**src/rtl/multi_chan_pwm_gen_pkg.sv**
```systemverilog
// Shared encodings for the multi-channel PWM generator.
// Mode and per-channel state definitions.
package pwm_pkg;

   typedef enum logic [1:0] {
      MODE_DIS     = 2'b00,
      MODE_CONT    = 2'b01,
      MODE_ONESHOT = 2'b10
   } mode_e;

   typedef enum logic [1:0] {
      ST_IDLE = 2'b00,
      ST_HIGH = 2'b01,
      ST_LOW  = 2'b10
   } state_e;

   function automatic logic mode_on(logic [1:0] m);
      return (m == MODE_CONT) || (m == MODE_ONESHOT);
   endfunction

endpackage

```
**src/rtl/multi_chan_pwm_gen_if.sv**
```systemverilog
// Configuration write bus and sync strobe for the PWM generator.
// The master drives, the generator consumes.
interface multi_chan_pwm_gen_if #(
   parameter int N  = 8,
   parameter int CW = 2
);
   logic          wr_en;
   logic [CW-1:0] wr_ch;
   logic [N-1:0]  wr_m;
   logic [N-1:0]  wr_n;
   logic [1:0]    wr_mode;
   logic          sync;

   modport master (
      output wr_en, wr_ch, wr_m, wr_n, wr_mode, sync
   );

   modport slave (
      input wr_en, wr_ch, wr_m, wr_n, wr_mode, sync
   );
endinterface

```
**src/rtl/multi_chan_pwm_gen_chan.sv**
```systemverilog
// One PWM channel: IDLE/HIGH/LOW FSM, phase counter, shadow config.
// period end is predicted one clock early so it lines up with the last tick.
module pwm_chan
   import pwm_pkg::*;
#(
   parameter int N = 8
) (
   input  logic         clk,
   input  logic         reset,
   input  logic         tick_i,
   input  logic         tick_nx_i,
   input  logic         sync_i,
   input  logic         wr_i,
   input  logic [N-1:0] m_i,
   input  logic [N-1:0] n_i,
   input  logic [1:0]   mode_i,
   output logic         pwm_o,
   output logic         pe_o
);

   state_e       st_q, st_d;
   mode_e        mode_q, mode_d, sh_mode_q, sh_mode_d;
   logic [N-1:0] cnt_q, cnt_d, m_q, m_d, n_q, n_d;
   logic [N-1:0] sh_m_q, sh_m_d, sh_n_q, sh_n_d;
   logic         sh_vld_q, sh_vld_d;
   logic         pwm_q, pwm_d, pe_q, pe_d;
   logic         wr_ok, bnd, ld;
   logic [N-1:0] nm, nn;
   mode_e        nmode;

   always_comb begin
      st_d      = st_q;
      mode_d    = mode_q;
      cnt_d     = cnt_q;
      m_d       = m_q;
      n_d       = n_q;
      sh_vld_d  = sh_vld_q;
      sh_m_d    = sh_m_q;
      sh_n_d    = sh_n_q;
      sh_mode_d = sh_mode_q;
      bnd       = 1'b0;
      ld        = 1'b0;
      wr_ok     = mode_on(mode_i) && ((m_i != '0) || (n_i != '0));

      // next-period source: fresh write, then pending shadow, then active
      if (wr_i) begin
         nm    = m_i;
         nn    = n_i;
         nmode = mode_e'(mode_i);
      end else if (sh_vld_q) begin
         nm    = sh_m_q;
         nn    = sh_n_q;
         nmode = sh_mode_q;
      end else begin
         nm    = m_q;
         nn    = n_q;
         nmode = mode_q;
      end

      if (wr_i && !wr_ok) begin
         st_d     = ST_IDLE;
         mode_d   = MODE_DIS;
         sh_vld_d = 1'b0;
      end else if ((wr_i && st_q == ST_IDLE) ||
                   (sync_i && st_q != ST_IDLE)) begin
         ld = 1'b1;
      end else if (st_q != ST_IDLE) begin
         if (wr_i) begin
            sh_vld_d  = 1'b1;
            sh_m_d    = m_i;
            sh_n_d    = n_i;
            sh_mode_d = mode_e'(mode_i);
         end
         if (tick_i) begin
            if (cnt_q != N'(1)) begin
               cnt_d = cnt_q - N'(1);
            end else if (st_q == ST_HIGH && n_q != '0) begin
               st_d  = ST_LOW;
               cnt_d = n_q;
            end else begin
               bnd = 1'b1;
            end
         end
         if (bnd) begin
            if (!wr_i && !sh_vld_q && mode_q == MODE_ONESHOT) begin
               st_d   = ST_IDLE;
               mode_d = MODE_DIS;
            end else begin
               ld = 1'b1;
            end
         end
      end

      if (ld) begin
         m_d      = nm;
         n_d      = nn;
         mode_d   = nmode;
         sh_vld_d = 1'b0;
         st_d     = (nm != '0) ? ST_HIGH : ST_LOW;
         cnt_d    = (nm != '0) ? nm : nn;
      end

      pwm_d = (st_d == ST_HIGH);
      pe_d  = tick_nx_i && (cnt_d == N'(1)) &&
              ((st_d == ST_LOW) || (st_d == ST_HIGH && n_d == '0));
   end

   always_ff @(posedge clk or negedge reset) begin
      if (!reset) begin
         st_q      <= ST_IDLE;
         mode_q    <= MODE_DIS;
         cnt_q     <= '0;
         m_q       <= '0;
         n_q       <= '0;
         sh_vld_q  <= 1'b0;
         sh_m_q    <= '0;
         sh_n_q    <= '0;
         sh_mode_q <= MODE_DIS;
         pwm_q     <= 1'b0;
         pe_q      <= 1'b0;
      end else begin
         st_q      <= st_d;
         mode_q    <= mode_d;
         cnt_q     <= cnt_d;
         m_q       <= m_d;
         n_q       <= n_d;
         sh_vld_q  <= sh_vld_d;
         sh_m_q    <= sh_m_d;
         sh_n_q    <= sh_n_d;
         sh_mode_q <= sh_mode_d;
         pwm_q     <= pwm_d;
         pe_q      <= pe_d;
      end
   end

   assign pwm_o = pwm_q;
   assign pe_o  = pe_q;

endmodule

```
**src/rtl/multi_chan_pwm_gen.sv**
```systemverilog
// Multi-channel PWM generator: shared prescaler, write decode, sync fan-out.
// Channels are independent pwm_chan instances.
module multi_chan_pwm_gen
   import pwm_pkg::*;
#(
   parameter int N   = 8,
   parameter int CH  = 4,
   parameter int DIV = 1
) (
   input  logic                 clk,
   input  logic                 reset,
   multi_chan_pwm_gen_if.slave  bus,
   output logic [CH-1:0]        pwm_o,
   output logic [CH-1:0]        period_end_o
);

   localparam int CW = (CH > 1) ? $clog2(CH) : 1;
   localparam int PW = (DIV > 1) ? $clog2(DIV) : 1;

   logic [PW-1:0] presc_q, presc_d;
   logic          tick, tick_nx;

   // with DIV=1 the counter sits at 0 and tick stays high
   always_comb begin
      presc_d = presc_q + PW'(1);
      if (bus.sync || presc_q == PW'(DIV - 1)) presc_d = '0;
      tick    = (presc_q == PW'(DIV - 1));
      tick_nx = (presc_d == PW'(DIV - 1));
   end

   always_ff @(posedge clk or negedge reset) begin
      if (!reset) presc_q <= '0;
      else        presc_q <= presc_d;
   end

   for (genvar g = 0; g < CH; g++) begin : g_ch
      pwm_chan #(
         .N(N)
      ) u_chan (
         .clk       (clk),
         .reset     (reset),
         .tick_i    (tick),
         .tick_nx_i (tick_nx),
         .sync_i    (bus.sync),
         .wr_i      (bus.wr_en && (bus.wr_ch == CW'(g))),
         .m_i       (bus.wr_m),
         .n_i       (bus.wr_n),
         .mode_i    (bus.wr_mode),
         .pwm_o     (pwm_o[g]),
         .pe_o      (period_end_o[g])
      );
   end

endmodule

```
**src/flat_wrapper.sv**
```systemverilog
// flat-port wrapper written by rule: the top's interface ports become plain ports
module multi_chan_pwm_gen_flat import pwm_pkg::*;
#(
   parameter int N   = 8,
   parameter int CH  = 4,
   parameter int DIV = 1
)
  (clk, reset, pwm_o, period_end_o, bus_wr_en, bus_wr_ch, bus_wr_m, bus_wr_n, bus_wr_mode, bus_sync);
  multi_chan_pwm_gen_if #(.N(N), .CW((2))) bus_i ();
  input  logic clk;
  input  logic reset;
  output logic [CH-1:0] pwm_o;
  output logic [CH-1:0] period_end_o;
  input wire logic [$bits(bus_i.wr_en)-1:0] bus_wr_en;
  input wire logic [$bits(bus_i.wr_ch)-1:0] bus_wr_ch;
  input wire logic [$bits(bus_i.wr_m)-1:0] bus_wr_m;
  input wire logic [$bits(bus_i.wr_n)-1:0] bus_wr_n;
  input wire logic [$bits(bus_i.wr_mode)-1:0] bus_wr_mode;
  input wire logic [$bits(bus_i.sync)-1:0] bus_sync;
  assign bus_i.wr_en = bus_wr_en;
  assign bus_i.wr_ch = bus_wr_ch;
  assign bus_i.wr_m = bus_wr_m;
  assign bus_i.wr_n = bus_wr_n;
  assign bus_i.wr_mode = bus_wr_mode;
  assign bus_i.sync = bus_sync;
  multi_chan_pwm_gen #(.N(N), .CH(CH), .DIV(DIV)) u_core (.clk(clk), .reset(reset), .bus(bus_i), .pwm_o(pwm_o), .period_end_o(period_end_o));
endmodule
```
**config.mk**
```make
export PLATFORM = ihp-sg13g2
export DESIGN_NAME = multi_chan_pwm_gen_flat
export DESIGN_NICKNAME = d
export VERILOG_FILES = /design/src/rtl/multi_chan_pwm_gen_pkg.sv /design/src/rtl/multi_chan_pwm_gen_if.sv /design/src/rtl/multi_chan_pwm_gen_chan.sv /design/src/rtl/multi_chan_pwm_gen.sv /design/src/flat_wrapper.sv
export SDC_FILE = /design/constraint.sdc
export NUM_CORES = 1
export LEC_CHECK = 0
export ABC_AREA = 1
export BUFFER_PORTS_ARGS = -buffer_cell sg13g2_buf_2
export CELL_PAD_IN_SITES_DETAIL_PLACEMENT = 1
export CELL_PAD_IN_SITES_GLOBAL_PLACEMENT = 1
export CORE_MARGIN = 25
export CORE_UTILIZATION = 52
export CTS_CLUSTER_SIZE = 5
export DETAILED_ROUTE_END_ITERATION = 6
export PLACE_DENSITY = 0.85
export SLEW_MARGIN = 25
export SYNTH_ARGS = -nofsm -noshare
export SYNTH_HDL_FRONTEND = slang
export SYNTH_SLANG_ARGS = --single-unit
```
**constraint.sdc**
```tcl
create_clock -name clk -period 3.59 [get_ports clk]
set_clock_uncertainty 0.15 [all_clocks]
set_input_delay 0.1795 -clock clk [delete_from_list [all_inputs] [get_ports clk]]
set_output_delay 0.1795 -clock clk [all_outputs]
set_load 0.01 [all_outputs]
```
Word level (Yosys, flattened, before mapping)
Cells that the tools add are included.
{"block": "word_totals", "inputBits": 24, "ff_bits": 197, "elab_cells": 398}
{"block": "classes", "n_addsub": 5, "n_reduce_logical": 112, "n_mux": 189, "bitwise_logic": 10, "eq_ne": 37}
{"cell": "two-way mux 8 bit", "count": 52}
{"cell": "two-way mux 2 bit", "count": 72}
{"cell": "nonzero test 8 bit", "count": 10}
{"cell": "two-way mux 1 bit", "count": 65}
{"cell": "nonzero test 3 bit", "count": 16}
{"cell": "logical AND 1 bit", "count": 41}
{"cell": "== test 8 x 1 -> 1 bit, second input constant", "count": 4}
{"cell": "logical NOT 8 bit", "count": 4}
{"cell": "!= test 8 x 1 -> 1 bit, second input constant", "count": 4}
{"cell": "subtractor 8 x 1 -> 8 bit, second input constant", "count": 4}
{"cell": "!= test 3 bit, second input constant", "count": 8}
{"cell": "== test 2 bit, second input constant", "count": 11}
{"cell": "== test 2 x 1 -> 1 bit, second input constant", "count": 10}
{"cell": "AND reduction 5 bit", "count": 4}
{"cell": "AND reduction 4 bit", "count": 4}
{"cell": "AND reduction 3 bit", "count": 4}
{"cell": "logical OR 1 bit", "count": 11}
{"cell": "logical NOT 2 bit", "count": 5}
{"cell": "inverter 1 bit", "count": 10}
{"cell": "logical NOT 1 bit", "count": 9}
{"cell": "nonzero test 2 bit", "count": 4}
{"cell": "adder 1 bit, second input constant", "count": 1}

Longest topological paths before layout
Gate-level depths: netlist of the first run.
{"block": "depth", "word_depth": 17, "ltp_mapped": 19, "mapped_depth_nobuf": 17}

Hierarchy
A second synthesis of the first run with hierarchy kept.
{"block": "hier_totals", "hier_cells": 1670, "hier_area_um2": 21792.7}
{"module": "pwm_chan at u_core.g_ch[0].u_chan ...", "instances": 3, "cells_per_inst": 417, "area_per_inst_um2": 5414.2, "seq_area_each_um2": 2400.5}
{"module": "pwm_chan at u_core.g_ch[3].u_chan", "instances": 1, "cells_per_inst": 410, "area_per_inst_um2": 5463.1, "seq_area_each_um2": 2400.5}
{"module": "multi_chan_pwm_gen", "instances": 1, "cells_per_inst": 9, "area_per_inst_um2": 87.1, "seq_area_each_um2": 0.0}

Worst setup path before layout of the first run
Ideal clock, no wire load.
{"block": "synth_path", "path_type": "register -> register", "startpoint": "register u_core.g_ch[0].u_chan.cnt_q[0]", "endpoint": "register u_core.g_ch[0].u_chan.pe_q", "synth_period_minus_slack_ns": 1.608, "path_stages_with_launch": 19, "required_ns": 3.320, "path_buffers": 4, "t_arrival_ns": 1.337, "path_slack_ns": 1.982, "cell_sequence": "dfrbpq_1 -> buf_8 -> inv_2 -> nor3_1 -> nand3_1 -> nor2_2 -> nand2_1 -> nand2b_1 -> buf_8 -> nand2_2 -> buf_8 -> buf_8 -> nor2_2 -> nand2_1 -> nand2_1 -> nand3_1 -> nor2_1 -> nand2_1 -> nor2_1"}
{"block": "synth_via", "elab_chain_len": 15, "word_cells_on_any_way": 35, "classes_between": "add/sub: 1; eq/ne: 4; mux: 25; reduce/logical: 5"}
{"element": "start: declaration", "line": "multi_chan_pwm_gen_chan.sv:23", "rtl": "logic [N-1:0] cnt_q, cnt_d, m_q, m_d, n_q, n_d;"}
{"element": "start signal: assignment", "line": "multi_chan_pwm_gen_chan.sv:124", "rtl": "cnt_q <= cnt_d;"}
{"element": "!= test 8 x 1 -> 1 bit", "line": "multi_chan_pwm_gen_chan.sv:75", "rtl": "if (cnt_q != N'(1)) begin"}
{"element": "two-way mux 1 bit", "line": "multi_chan_pwm_gen_chan.sv:75"}
{"element": "two-way mux 1 bit", "line": "multi_chan_pwm_gen_chan.sv:74", "rtl": "if (tick_i) begin"}
{"element": "two-way mux 1 bit", "line": "multi_chan_pwm_gen_chan.sv:67", "rtl": "end else if (st_q != ST_IDLE) begin"}
{"element": "two-way mux 1 bit", "line": "multi_chan_pwm_gen_chan.sv:64", "rtl": "end else if ((wr_i && st_q == ST_IDLE) ||"}
{"element": "two-way mux 1 bit", "line": "multi_chan_pwm_gen_chan.sv:60", "rtl": "if (wr_i && !wr_ok) begin"}
{"element": "two-way mux 1 bit or two-way mux 2 bit (tied branches)", "line": "multi_chan_pwm_gen_chan.sv:84", "rtl": "if (bnd) begin"}
{"element": "two-way mux 1 bit or two-way mux 2 bit (tied branches)", "line": "multi_chan_pwm_gen_chan.sv:67"}
{"element": "two-way mux 1 bit or two-way mux 2 bit (tied branches)", "line": "multi_chan_pwm_gen_chan.sv:64"}
{"element": "two-way mux 1 bit or two-way mux 2 bit (tied branches)", "line": "multi_chan_pwm_gen_chan.sv:60"}
{"element": "two-way mux 8 bit or two-way mux 2 bit (tied branches)", "line": "multi_chan_pwm_gen_chan.sv:94", "rtl": "if (ld) begin"}
{"element": "logical NOT 8 bit or == test 2 x 1 -> 1 bit (tied branches)", "line": "multi_chan_pwm_gen_chan.sv:105", "rtl": "((st_d == ST_LOW) || (st_d == ST_HIGH && n_d == '0));"}
{"element": "logical AND 1 bit", "line": "multi_chan_pwm_gen_chan.sv:105"}
{"element": "logical OR 1 bit", "line": "multi_chan_pwm_gen_chan.sv:105"}
{"element": "logical AND 1 bit *", "line": "multi_chan_pwm_gen_chan.sv:104", "rtl": "pe_d = tick_nx_i && (cnt_d == N'(1)) &&"}
{"element": "via u_core.g_ch[0].u_chan.pe_d", "line": "multi_chan_pwm_gen_chan.sv:26", "rtl": "logic pwm_q, pwm_d, pe_q, pe_d;"}
{"element": "end signal: assignment", "line": "multi_chan_pwm_gen_chan.sv:132", "rtl": "pe_q <= pe_d;"}
{"element": "end: declaration", "line": "multi_chan_pwm_gen_chan.sv:26"}
Mark *: on every way through the listed nets, which the timed path passes. The rest lies on a longest branch. The select of a mux whose other input is x is not followed.
A chain may end at the register's enable or synchronous reset.

Worst setup path after layout of the first run
{"block": "layout_path", "startpoint": "input port bus_wr_m[6]", "endpoint": "register u_core.g_ch[2].u_chan.pe_q"}
{"block": "layout_via", "elab_chain_len": 11, "word_cells_on_any_way": 23, "classes_between": "eq/ne: 3; mux: 9; reduce/logical: 11"}
{"element": "start: declaration", "line": "flat_wrapper.sv:16", "rtl": "input wire logic [$bits(bus_i.wr_m)-1:0] bus_wr_m;"}
{"element": "nonzero test 8 bit", "line": "multi_chan_pwm_gen_chan.sv:43", "rtl": "wr_ok = mode_on(mode_i) && ((m_i != '0) || (n_i != '0));"}
{"element": "logical OR 1 bit", "line": "multi_chan_pwm_gen_chan.sv:43"}
{"element": "logical AND 1 bit", "line": "multi_chan_pwm_gen_chan.sv:43"}
{"element": "logical NOT 1 bit", "line": "multi_chan_pwm_gen_chan.sv:60"}
{"element": "logical AND 1 bit", "line": "multi_chan_pwm_gen_chan.sv:60"}
{"element": "two-way mux 1 bit or two-way mux 2 bit (tied branches)", "line": "multi_chan_pwm_gen_chan.sv:60"}
{"element": "two-way mux 8 bit or two-way mux 2 bit (tied branches)", "line": "multi_chan_pwm_gen_chan.sv:94"}
{"element": "logical NOT 8 bit or == test 2 x 1 -> 1 bit (tied branches)", "line": "multi_chan_pwm_gen_chan.sv:105"}
{"element": "logical AND 1 bit", "line": "multi_chan_pwm_gen_chan.sv:105"}
{"element": "logical OR 1 bit", "line": "multi_chan_pwm_gen_chan.sv:105"}
{"element": "logical AND 1 bit *", "line": "multi_chan_pwm_gen_chan.sv:104"}
{"element": "via u_core.g_ch[2].u_chan.pe_d", "line": "multi_chan_pwm_gen_chan.sv:26"}
{"element": "end signal: assignment", "line": "multi_chan_pwm_gen_chan.sv:132"}
{"element": "end: declaration", "line": "multi_chan_pwm_gen_chan.sv:26"}
Mark *: on every way through the listed nets, which the timed path passes. The rest lies on a longest branch.

==> run metrics, run 1 <==
I/O Buffers 31; Yosys warning count 1; Tmin final 2.36 ns; initial antenna violation count 0; Pwr Density 408 nW/um^2; maximum vdd ir drop 0.0138 V; vias per std cell 6.06; GRT Total Usage 10.2%; cells after synthesis 1,739; area leader, netlist dfrbpq_1; synth top area cells dfrbpq_1 (44%), nand2_1 (18%), o21ai_1 (8.4%); Most used DFF post-synth dfrbpq_1; post-route ant nets 0; n_taps 0; Slew @ Worst Pin 0.434 ns; Seq cells post-synth 196; post-CTS sizing 0; CP endpoint kind flip-flop; ratio of cells with drive above 1 in the final layout 8.81%; CP required 3.69 ns; upper clock frequency limit 0.423 GHz; drt drc 0; Worst Path Arrival 2.47 ns; share of the synthesized area in the top cell type 43.6%; Max-Cap Viols 0; most frequent cells after synthesis nand2_1 (532), nor2_1 (215), o21ai_1 (205); Syn Nets 1,763; pin count of the biggest net entering global routing 17; crit path launch type input pin; Finished Layout Cells 1,862; count of nets after finishing 1,884; DP HPWL 38,700 microns; Final Max Tran Viols 0; ant diodes 0; Slew headroom 82.7%; Sinks on Clock Net 196; die area 65,400 sq um; critical path type input pin to flip-flop; first-pass GRT wire length 78,900 microns; Seq/Total Area, Yosys 43.6%; dpl cells 1,805; TNS Setup 0 ns; filler cell count 3,059; TritonCTS clock tree built; Area Growth Syn to Fin 7.85%; initial drt markers 627; global route overflow 0; Mapped Area 22,000 sq um; H-tree Lvls 5; die height 256 microns; Worst Path Max Fanout 8; num ports 32; Core ar. 41,800 sq um; vias in the first global route 11,800; total wire length 49,900 microns; Syn Area/Cell 12.7 sq um; unrepaired setup endpoints after global routing false; CTS Root Cell buf_8; DR WL/cell 26.8 microns; die width 256 microns; library cells used by synthesis 30; DR vias 11,300; CTS Buf Count 49; most frequent cell after synthesis nand2_1; RePlAce Congestion 0.469; Leak 1050 nW; Starting Density 52.6%; Clock Pin Slew Worst Setup and Hold Paths 0.03 ns; drt pass-1 iters 4; period utilization 65.9%; status finished, violations left; Final Hold Fails 0; Cell Rows 54; violated checks fanout limit; clock buffer depth 3; Worst-Skew Late Latency 0.37 ns; max-fanout violation count 1; worst hold path type input pin to flip-flop; endpoints failing setup 0
-- path summary, 6_finish.rpt --
path	endpoint	startpoint	cells after the start	slack (ns)
worst max register to register	u_core.g_ch[0].u_chan.pe_o	u_core.g_ch[0].u_chan.sh_vld_q	18	1.33
worst min register to register	u_core.g_ch[0].u_chan.sh_mode_q[1]	u_core.g_ch[0].u_chan.sh_mode_q[1]	2	0.14
max in group asynchronous	u_core.g_ch[2].u_chan.m_q[5]	reset	6	1.99
min in group asynchronous	u_core.g_ch[3].u_chan.pwm_o	reset	2	0.27
worst max-delay path	u_core.g_ch[2].u_chan.pe_o	bus_wr_m[6]	20	1.23
worst min-delay path	u_core.g_ch[1].u_chan.m_q[3]	bus_wr_m[3]	5	0.02
-- layout by cell type (no fill, tap or decap), drive strengths merged --
cell | synthesis | routed
nand3b | 2 | 2
a221oi | 2 | 2
and2 | 2 | 2
a21oi | 67 | 67
nor2b | 43 | 43
a22oi | 1 | 1
nand3 | 62 | 62
nand4 | 8 | 8
mux2 | 1 | 1
o21ai | 205 | 205
nor2 | 247 | 247
a21o | 5 | 5
nor3 | 10 | 10
inv | 212 | 216
xor2 | 1 | 1
buf | 79 | 194
nand2b | 37 | 37
dlygate4sd3 | 0 | 4
dfrbpq | 196 | 196
nand2 | 559 | 559
-- routing by layer --
layer	global-route usage (%)	routed length, microns
Metal2	26.3	27200
Metal3	15.3	21000
Metal4	0.253	1710
Metal5	0	0
-- critical path, stage by stage --
cell,delay [ns]
dlygate4sd3_1,0.36
buf_2,0.09
nor2_1,0.12
nand2_1,0.08
nor2_1,0.08
nand2_1,0.07
nand2_1,0.14
buf_1,0.17
nand2_1,0.09
buf_1,0.19
nand2_2,0.12
buf_1,0.21
nand2_1,0.09
nor2_1,0.07
nand2_1,0.06
nand2_1,0.07
nand2_1,0.07
nor2_1,0.08
nand2_2,0.07
nor2_2,0.05
-- stage by stage --
stage	power, mW	hold slack (ns)	instance area, sq um	utilization (%)	setup WS (ns)
after global placement	7.48	0.125	22200	52.9	1.26
final	9.70	0.0198	23700	56.7	1.23
after detailed placement	7.63	0.131	22200	52.9	1.24
after CTS	9.70	0.00266	23700	56.7	1.23
after floorplan	6.88	0.111	22000	-	1.98
after global routing	10.3	0.0242	23700	56.7	1.05
-- kinds of logic (layout without fill, tap and decap cells) --
| kind of cell | count (synthesis) | after routing | share of synthesized area, % |
|---|---|---|---|
| AO/OA/AOI/OAI | 280 | 280 | 11.8 |
| XOR/XNOR | 1 | 1 | 0.0659 |
| buffers and inverters | 291 | 414 | 9.78 |
| flip-flops | 196 | 196 | 43.6 |
| multiplexers | 1 | 1 | 0.0824 |
| AND/OR/NAND/NOR | 970 | 970 | 34.7 |
-- repair_timing --
action,CTS,global route
hold endpoints to repair,5,0
hold buffers,4,0
setup buffers,0,0
-- registers in the layout, indices dropped and copies added (netlist names), 8 cells and up --
register / count
u_core.g_ch.u_chan.cnt_q: 32
u_core.g_ch.u_chan.m_q: 32
u_core.g_ch.u_chan.mode_q: 8
u_core.g_ch.u_chan.n_q: 32
u_core.g_ch.u_chan.sh_m_q: 32
u_core.g_ch.u_chan.sh_mode_q: 8
u_core.g_ch.u_chan.sh_n_q: 32
u_core.g_ch.u_chan.st_q: 8
-- power breakdown --
group          total (mW)  internal [mW]  switching (mW)
combinational        3.05           1.04            2.01
clock                2.02           1.33           0.695
sequential           4.63           4.27           0.356
total                9.70           6.64            3.06
-- final cells by class --
cell class                 instances  area [sq um]  area share, %
sequential                       196          9600           40.4
timing repair buffer             149          1170           4.94
multi-input combinational       1252         10300           43.2
clock inverter                     4          21.8         0.0917
inverter                         212          1180           4.97
clock buffer                      49          1500           6.34
(Power assumes the default switching activity.)
==> inputs of run 2 (changes only) <==
--- a/config.mk
+++ b/config.mk
@@ -10,10 +10,10 @@
 export CELL_PAD_IN_SITES_DETAIL_PLACEMENT = 1
 export CELL_PAD_IN_SITES_GLOBAL_PLACEMENT = 1
 export CORE_MARGIN = 25
-export CORE_UTILIZATION = 52
+export CORE_UTILIZATION = 44
 export CTS_CLUSTER_SIZE = 5
 export DETAILED_ROUTE_END_ITERATION = 6
-export PLACE_DENSITY = 0.85
+export PLACE_DENSITY = 0.76
 export SLEW_MARGIN = 25
 export SYNTH_ARGS = -nofsm -noshare
 export SYNTH_HDL_FRONTEND = slang
==> constraint.sdc (replaced) <==
create_clock -name clk -period 2 [get_ports clk]
set_clock_uncertainty 0.15 [all_clocks]
set_input_delay 0.1 -clock clk [delete_from_list [all_inputs] [get_ports clk]]
set_output_delay 0.1 -clock clk [all_outputs]
set_load 0.01 [all_outputs]
==> run 2 against run 1 <==
The flow still finishes with violations (fanout limit). Register-to-register slack worse by 1.2 ns. Clock power up 80%. Cell count grew 5.4%. Die area up 15%. Count of clock-buffer cells in the layout did not move. Largest power group unchanged. Sequential share of layout area down 1.9 points. Final area increased by 5.0%. Total power rose by 84%. Highest routed layer unchanged. Via count up 2.3%.
==> run metrics, run 2 (synthesized netlist as in run 1, its figures left out) <==
status finished, violations left (unchanged); violated checks fanout limit (unchanged); ant diodes 0 (unchanged); die height 274 microns (was 256 microns); max-fanout violation count 1 (unchanged); pin count of the biggest net entering global routing 17 (unchanged); dpl cells 1,869 (was 1,805); global route overflow 0 (unchanged); cell area after layout 24,900 sq um (was 23,700 sq um); Slew headroom 86.0% (was 82.7%); vias in the first global route 12,100 (was 11,800); CP required 2.11 ns (was 3.69 ns); critical path type input pin to flip-flop (unchanged); drt drc 0 (unchanged); initial drt markers 614 (was 627); TritonCTS clock tree built (unchanged); Slew @ Worst Pin 0.352 ns (was 0.434 ns); total wire length 52,800 microns (was 49,900 microns); worst hold-check slack 0.0370 ns (was 0.0198 ns); Cell Rows 58 (was 54); H-tree Lvls 5 (unchanged); Finished Layout Cells 1,962 (was 1,862); DR WL/cell 26.9 microns (was 26.8 microns); I/O Buffers 31 (unchanged); drt pass-1 iters 4 (unchanged); commonest non-fill, non-tap cell in the layout nand2_1 (unchanged); period utilization 95.0%; DR vias 11,500 (was 11,300); CTS Buf Count 49 (unchanged); most frequent cells in the layout nand2_1 (524), nor2_1 (209), inv_1 (207) (was nand2_1 (532), nor2_1 (215), inv_1 (208)); crit path launch type input pin (unchanged); maximum vdd ir drop 0.0183 V (was 0.0138 V); RePlAce Congestion 0.447 (was 0.469); vias per std cell 5.88 (was 6.06); upper clock frequency limit 0.526 GHz; Final Hold Fails 0 (unchanged); post-route ant nets 0 (unchanged); Worst Path Arrival 2.01 ns (was 2.47 ns); Worst Path Max Fanout 8 (unchanged); first-pass GRT wire length 81,800 microns (was 78,900 microns); GRT Total Usage 9.11% (was 10.2%); Post-DP Area 22,800 sq um (was 22,200 sq um); Clock Pin Slew Worst Setup and Hold Paths 0.03 ns (about the same); Core ar. 48,900 sq um (was 41,800 sq um); count of nets after finishing 1,984 (was 1,884); CTS Root Cell buf_8 (unchanged); Final Max Tran Viols 0 (unchanged); n_taps 0 (unchanged); CP endpoint kind flip-flop (unchanged); Leak 1410 nW (was 1050 nW); clock buffer depth 3 (unchanged); num ports 32 (unchanged); endpoints failing setup 0 (unchanged); ratio of cells with drive above 1 in the final layout 11.9% (was 8.81%); Sinks on Clock Net 196 (unchanged); die width 274 microns (was 256 microns); Worst-Skew Late Latency 0.38 ns (was 0.37 ns); worst hold path type input pin to flip-flop (unchanged); die area 74,900 sq um (was 65,400 sq um); Max-Cap Viols 0 (unchanged); Starting Density 45.0% (was 52.6%); Pwr Density 715 nW/um^2 (was 408 nW/um^2); Area Growth Syn to Fin 13.2% (was 7.85%); DP HPWL 41,400 microns (was 38,700 microns); Tmin final 1.90 ns; initial antenna violation count 0 (unchanged)
==> run 2: cell types whose count changed in the layout (fill, tap and decap cells not counted), sizes merged <==
cell,previous run,this run
buf,194,280
dlygate4sd3,4,18
==> run 2: cell type report <==
class | instances | area (sq um)
clock inverter | 4 | 21.8
multi-input combinational | 1252 | 10300
inverter | 212 | 1180
fill | 3623 | 24000
sequential | 196 | 9600
timing repair buffer | 249 | 2290
clock buffer | 49 | 1500
==> run 2: metrics by stage <==
step / setup TNS [ns] / power, mW / setup WS (ns) / util, %
after floorplan: 0 / 12.4 / 0.392 / -
final: 0 / 17.8 / 0.0995 / 50.9
after CTS: 0 / 17.7 / 0.0216 / 50.3
after global placement: -0.162 / 13.8 / -0.0598 / 46.6
after detailed placement: -0.124 / 14.0 / -0.0519 / 46.6
after global routing: -0.0223 / 18.9 / -0.0223 / 50.9
==> run 2: worst max-delay path, cell delays in order <==
cell	delay, ns
dlygate4sd3_1	0.36
buf_2	0.11
nor2_2	0.12
nand2_2	0.17
buf_8	0.13
nand2_2	0.04
nor2_1	0.06
nor2_2	0.06
nand2_2	0.08
nand2_2	0.07
nand2_2	0.12
buf_1	0.10
buf_1	0.06
nand2_1	0.03
nand2_1	0.07
nor2_1	0.07
nand3_1	0.11
nor2b_2	0.06
nor2b_1	0.05
nor2_2	0.04
==> run 2: final timing paths <==
path | cells past startpoint | end | slack (ns) | startpoint
hold reg to reg | 2 | u_core.g_ch[2].u_chan.mode_q[0] | 0.14 | u_core.g_ch[2].u_chan.mode_q[0]
hold / removal | 3 | u_core.g_ch[2].u_chan.sh_n_q[2] | 0.04 | bus_wr_n[2]
max in group asynchronous | 5 | u_core.g_ch[1].u_chan.cnt_q[2] | 0.80 | reset
min in group asynchronous | 2 | u_core.g_ch[3].u_chan.sh_vld_q | 0.21 | reset
setup reg to reg | 16 | u_core.g_ch[0].u_chan.pe_o | 0.15 | u_core.g_ch[0].u_chan.cnt_q[0]
setup / recovery | 20 | u_core.g_ch[1].u_chan.pe_o | 0.1 | bus_wr_ch[1]
==> run 2: routing by layer <==
metal	vias up	wire length, microns	track usage [%]
Metal2	5400	29300	23.3
Metal3	151	22300	14.0
Metal1	5995	-	-
Metal4	0	1090	0.118
Metal5	-	0	0
==> run 2: timing repair <==
action / in CTS / in global routing
resized for setup: 0 / 36
endpoints found under the setup margin: 0 / 5
hold buffers: 18 / 0
setup buffers: 0 / 22
endpoints found under the hold margin: 37 / 0
==> run 2: power by group <==
part	switching [mW]	total, mW	internal, mW
sequential	0.652	8.32	7.67
combinational	3.73	5.86	2.14
clock	1.25	3.63	2.38
total	5.63	17.8	12.2
==> inputs of run 3 (changes only) <==
--- a/config.mk
+++ b/config.mk
@@ -10,11 +10,11 @@
 export CELL_PAD_IN_SITES_DETAIL_PLACEMENT = 1
 export CELL_PAD_IN_SITES_GLOBAL_PLACEMENT = 1
 export CORE_MARGIN = 25
-export CORE_UTILIZATION = 44
+export CORE_UTILIZATION = 49
 export CTS_CLUSTER_SIZE = 5
 export DETAILED_ROUTE_END_ITERATION = 6
-export PLACE_DENSITY = 0.76
-export SLEW_MARGIN = 25
+export PLACE_DENSITY = 0.8
+export SLEW_MARGIN = 20
 export SYNTH_ARGS = -nofsm -noshare
 export SYNTH_HDL_FRONTEND = slang
 export SYNTH_SLANG_ARGS = --single-unit
==> constraint.sdc (replaced) <==
create_clock -name clk -period 2.1 [get_ports clk]
set_clock_uncertainty 0.15 [all_clocks]
set_input_delay 0.105 -clock clk [delete_from_list [all_inputs] [get_ports clk]]
set_output_delay 0.105 -clock clk [all_outputs]
set_load 0.01 [all_outputs]
==> run 3 against run 2 <==
The flow still finishes with violations (fanout limit). Sequential cell count unchanged. Sequential power fell by 4.7%. Non-clock buffer count shrank 26. Final area shrank 1.5%. Critical path type unchanged. Largest cell class unchanged. Highest routed layer is now Metal5.
==> run metrics, run 3 (synthesized netlist as in run 1, its figures left out) <==
critical path type input pin to flip-flop (unchanged); max-fanout violation count 1 (unchanged); total wire length 52,200 microns (was 52,800 microns); Reg2Reg Depth 13 (was 16); post-route setup slack 0.103 ns (was 0.0995 ns); violated checks fanout limit (unchanged); ratio of cells with drive above 1 in the final layout 10.4% (was 11.9%); DP HPWL 40,500 microns (was 41,400 microns); Sinks on Clock Net 196 (unchanged); Metal3 routed wirelength 22,500 microns (was 22,300 microns); Max-Cap Viols 0 (unchanged); Area Growth Syn to Fin 11.5% (was 13.2%); die height 262 microns (was 274 microns); Cell Rows 55 (was 58); CTS Root Cell buf_8 (unchanged); worst hold path type input pin to flip-flop (unchanged); Post-DP Area 22,700 sq um (was 22,800 sq um); Final Hold Fails 0 (unchanged); Final Max Tran Viols 0 (unchanged); vias in the first global route 12,000 (was 12,100); TritonCTS clock tree built (unchanged); DR WL Metal4 1260 microns (was 1090 microns); drt pass-1 iters 5 (was 4); most frequent cells in the layout nand2_1 (530), nor2_1 (213), inv_1 (208) (was nand2_1 (524), nor2_1 (209), inv_1 (207)); status finished, violations left (unchanged); Place WS -0.187 ns (was -0.0519 ns); GRT Total Usage 9.94% (was 9.11%); vias per std cell 6.02 (was 5.88); Slew @ Worst Pin 0.379 ns (was 0.352 ns); period utilization 95.1%; Leak 1130 nW (was 1410 nW); clock buffer depth 3 (unchanged); Worst Path Arrival 2.10 ns (was 2.01 ns); Tmin final 2.00 ns; initial drt markers 630 (was 614); Core ar. 43,900 sq um (was 48,900 sq um); commonest non-fill, non-tap cell in the layout nand2_1 (unchanged); Metal2 Wirelength 28,400 microns (was 29,300 microns); global route overflow 0 (unchanged); CP required 2.20 ns (was 2.11 ns); drt drc 0 (unchanged); Worst R2R Setup Slack 0.16 ns (was 0.15 ns); RePlAce Congestion 0.475 (was 0.447); DR WL/cell 27.0 microns (was 26.9 microns); ant diodes 0 (unchanged); Slew headroom 84.9% (was 86.0%); crit path launch type input pin (unchanged); upper clock frequency limit 0.501 GHz; TNS Setup 0 ns (unchanged); post-route ant nets 0 (unchanged); Reg2Reg Launch Point u_core.g_ch[2].u_chan.sh_vld_q (was u_core.g_ch[0].u_chan.cnt_q[0]); Worst Path Max Fanout 8 (unchanged); final core utilization 55.9% (was 50.9%); critical hold path startpoint bus_wr_n[4] (was bus_wr_n[2]); pin count of the biggest net entering global routing 17 (unchanged); DR vias 11,700 (was 11,500); Starting Density 50.1% (was 45.0%); maximum vdd ir drop 0.0115 V (was 0.0183 V); H-tree Lvls 5 (unchanged); Hold Path Sink u_core.g_ch[1].u_chan.sh_n_q[4] (was u_core.g_ch[2].u_chan.sh_n_q[2]); initial antenna violation count 0 (unchanged); Worst-Skew Late Latency 0.38 ns (about the same); die area 68,600 sq um (was 74,900 sq um); Design Power 16.8 mW (was 17.8 mW); FF-to-FF End u_core.g_ch[2].u_chan.pe_o (was u_core.g_ch[0].u_chan.pe_o); Cells on Worst Hold Path 3 (unchanged); cell area after layout 24,500 sq um (was 24,900 sq um); Pwr Density 686 nW/um^2 (was 715 nW/um^2); die width 262 microns (was 274 microns); num ports 32 (unchanged); endpoints failing setup 0 (unchanged); Clock Pin Slew Worst Setup and Hold Paths 0.03 ns (about the same); CTS Buf Count 49 (unchanged); CP endpoint kind flip-flop (unchanged); first-pass GRT wire length 80,800 microns (was 81,800 microns); n_taps 0 (unchanged); I/O Buffers 31 (unchanged); count of nets after finishing 1,958 (was 1,984)
==> run 3: routing by layer <==
layer,share of wire (%),track usage [%],up-vias
Metal4,2.4,0.0502,2
Metal2,54,25.1,5473
Metal3,43,15.6,219
Metal1,-,-,5957
Metal5,0.094,0,-
==> run 3: through the flow <==
step / hold slack [ns] / std cells
finish: 0.0367 / 1936
global route: 0.0192 / 1936
CTS: 0.000877 / 1926
detailed placement: 0.130 / 1859
global placement: 0.119 / 1859
floorplan: 0.0364 / 1739
==> run 3: critical path, stage by stage <==
cell,delay (ns)
dlygate4sd3_1,0.40
buf_2,0.13
nor2_1,0.07
nand2_1,0.06
nor2_1,0.09
nand2_1,0.07
nand2_1,0.06
buf_2,0.16
nand2_2,0.13
buf_1,0.10
nand2_2,0.07
buf_2,0.14
nand2_1,0.06
nand2_1,0.06
nand2_1,0.08
nor2_1,0.10
nor2b_2,0.12
nor2b_1,0.04
nor2_2,0.05
==> run 3: where the power goes <==
group / total (mW) / internal, mW / switching [mW]
sequential: 7.93 / 7.31 / 0.621
combinational: 5.47 / 1.94 / 3.53
clock: 3.44 / 2.27 / 1.17
total: 16.8 / 11.5 / 5.32
==> run 3: timing repair <==
action / CTS / global route
setup buffers: 0 / 10
setup endpoints to repair: 0 / 4
hold endpoints to repair: 32 / 0
hold buffers: 14 / 0
gates resized for setup: 0 / 16
==> run 3: worst max path at each step <==
stage | startpoint | end | slack (ns) | cells after the start
final | bus_wr_m[5] | u_core.g_ch[1].u_chan.pe_o | 0.10 | 19
after CTS | bus_wr_m[7] | u_core.g_ch[0].u_chan.pe_o | 0.003 | 18
after global routing | bus_wr_m[4] | u_core.g_ch[1].u_chan.pe_o | -0.02 | 19
after detailed placement | bus_wr_m[6] | u_core.g_ch[0].u_chan.pe_o | -0.19 | 17
after global placement | bus_wr_m[6] | u_core.g_ch[0].u_chan.pe_o | -0.11 | 17
after floorplan | u_core.g_ch[0].u_chan.cnt_q[0] | u_core.g_ch[0].u_chan.pe_o | 0.49 | 18
==> run 3: layout make-up <==
type / instances / area, sq um
Fill cell: 3232 / 19400
Multi-Input combinational cell: 1252 / 10300
Sequential cell: 196 / 9600
Timing Repair Buffer: 223 / 1960
Clock buffer: 49 / 1500
Inverter: 212 / 1180
Clock inverter: 4 / 21.8
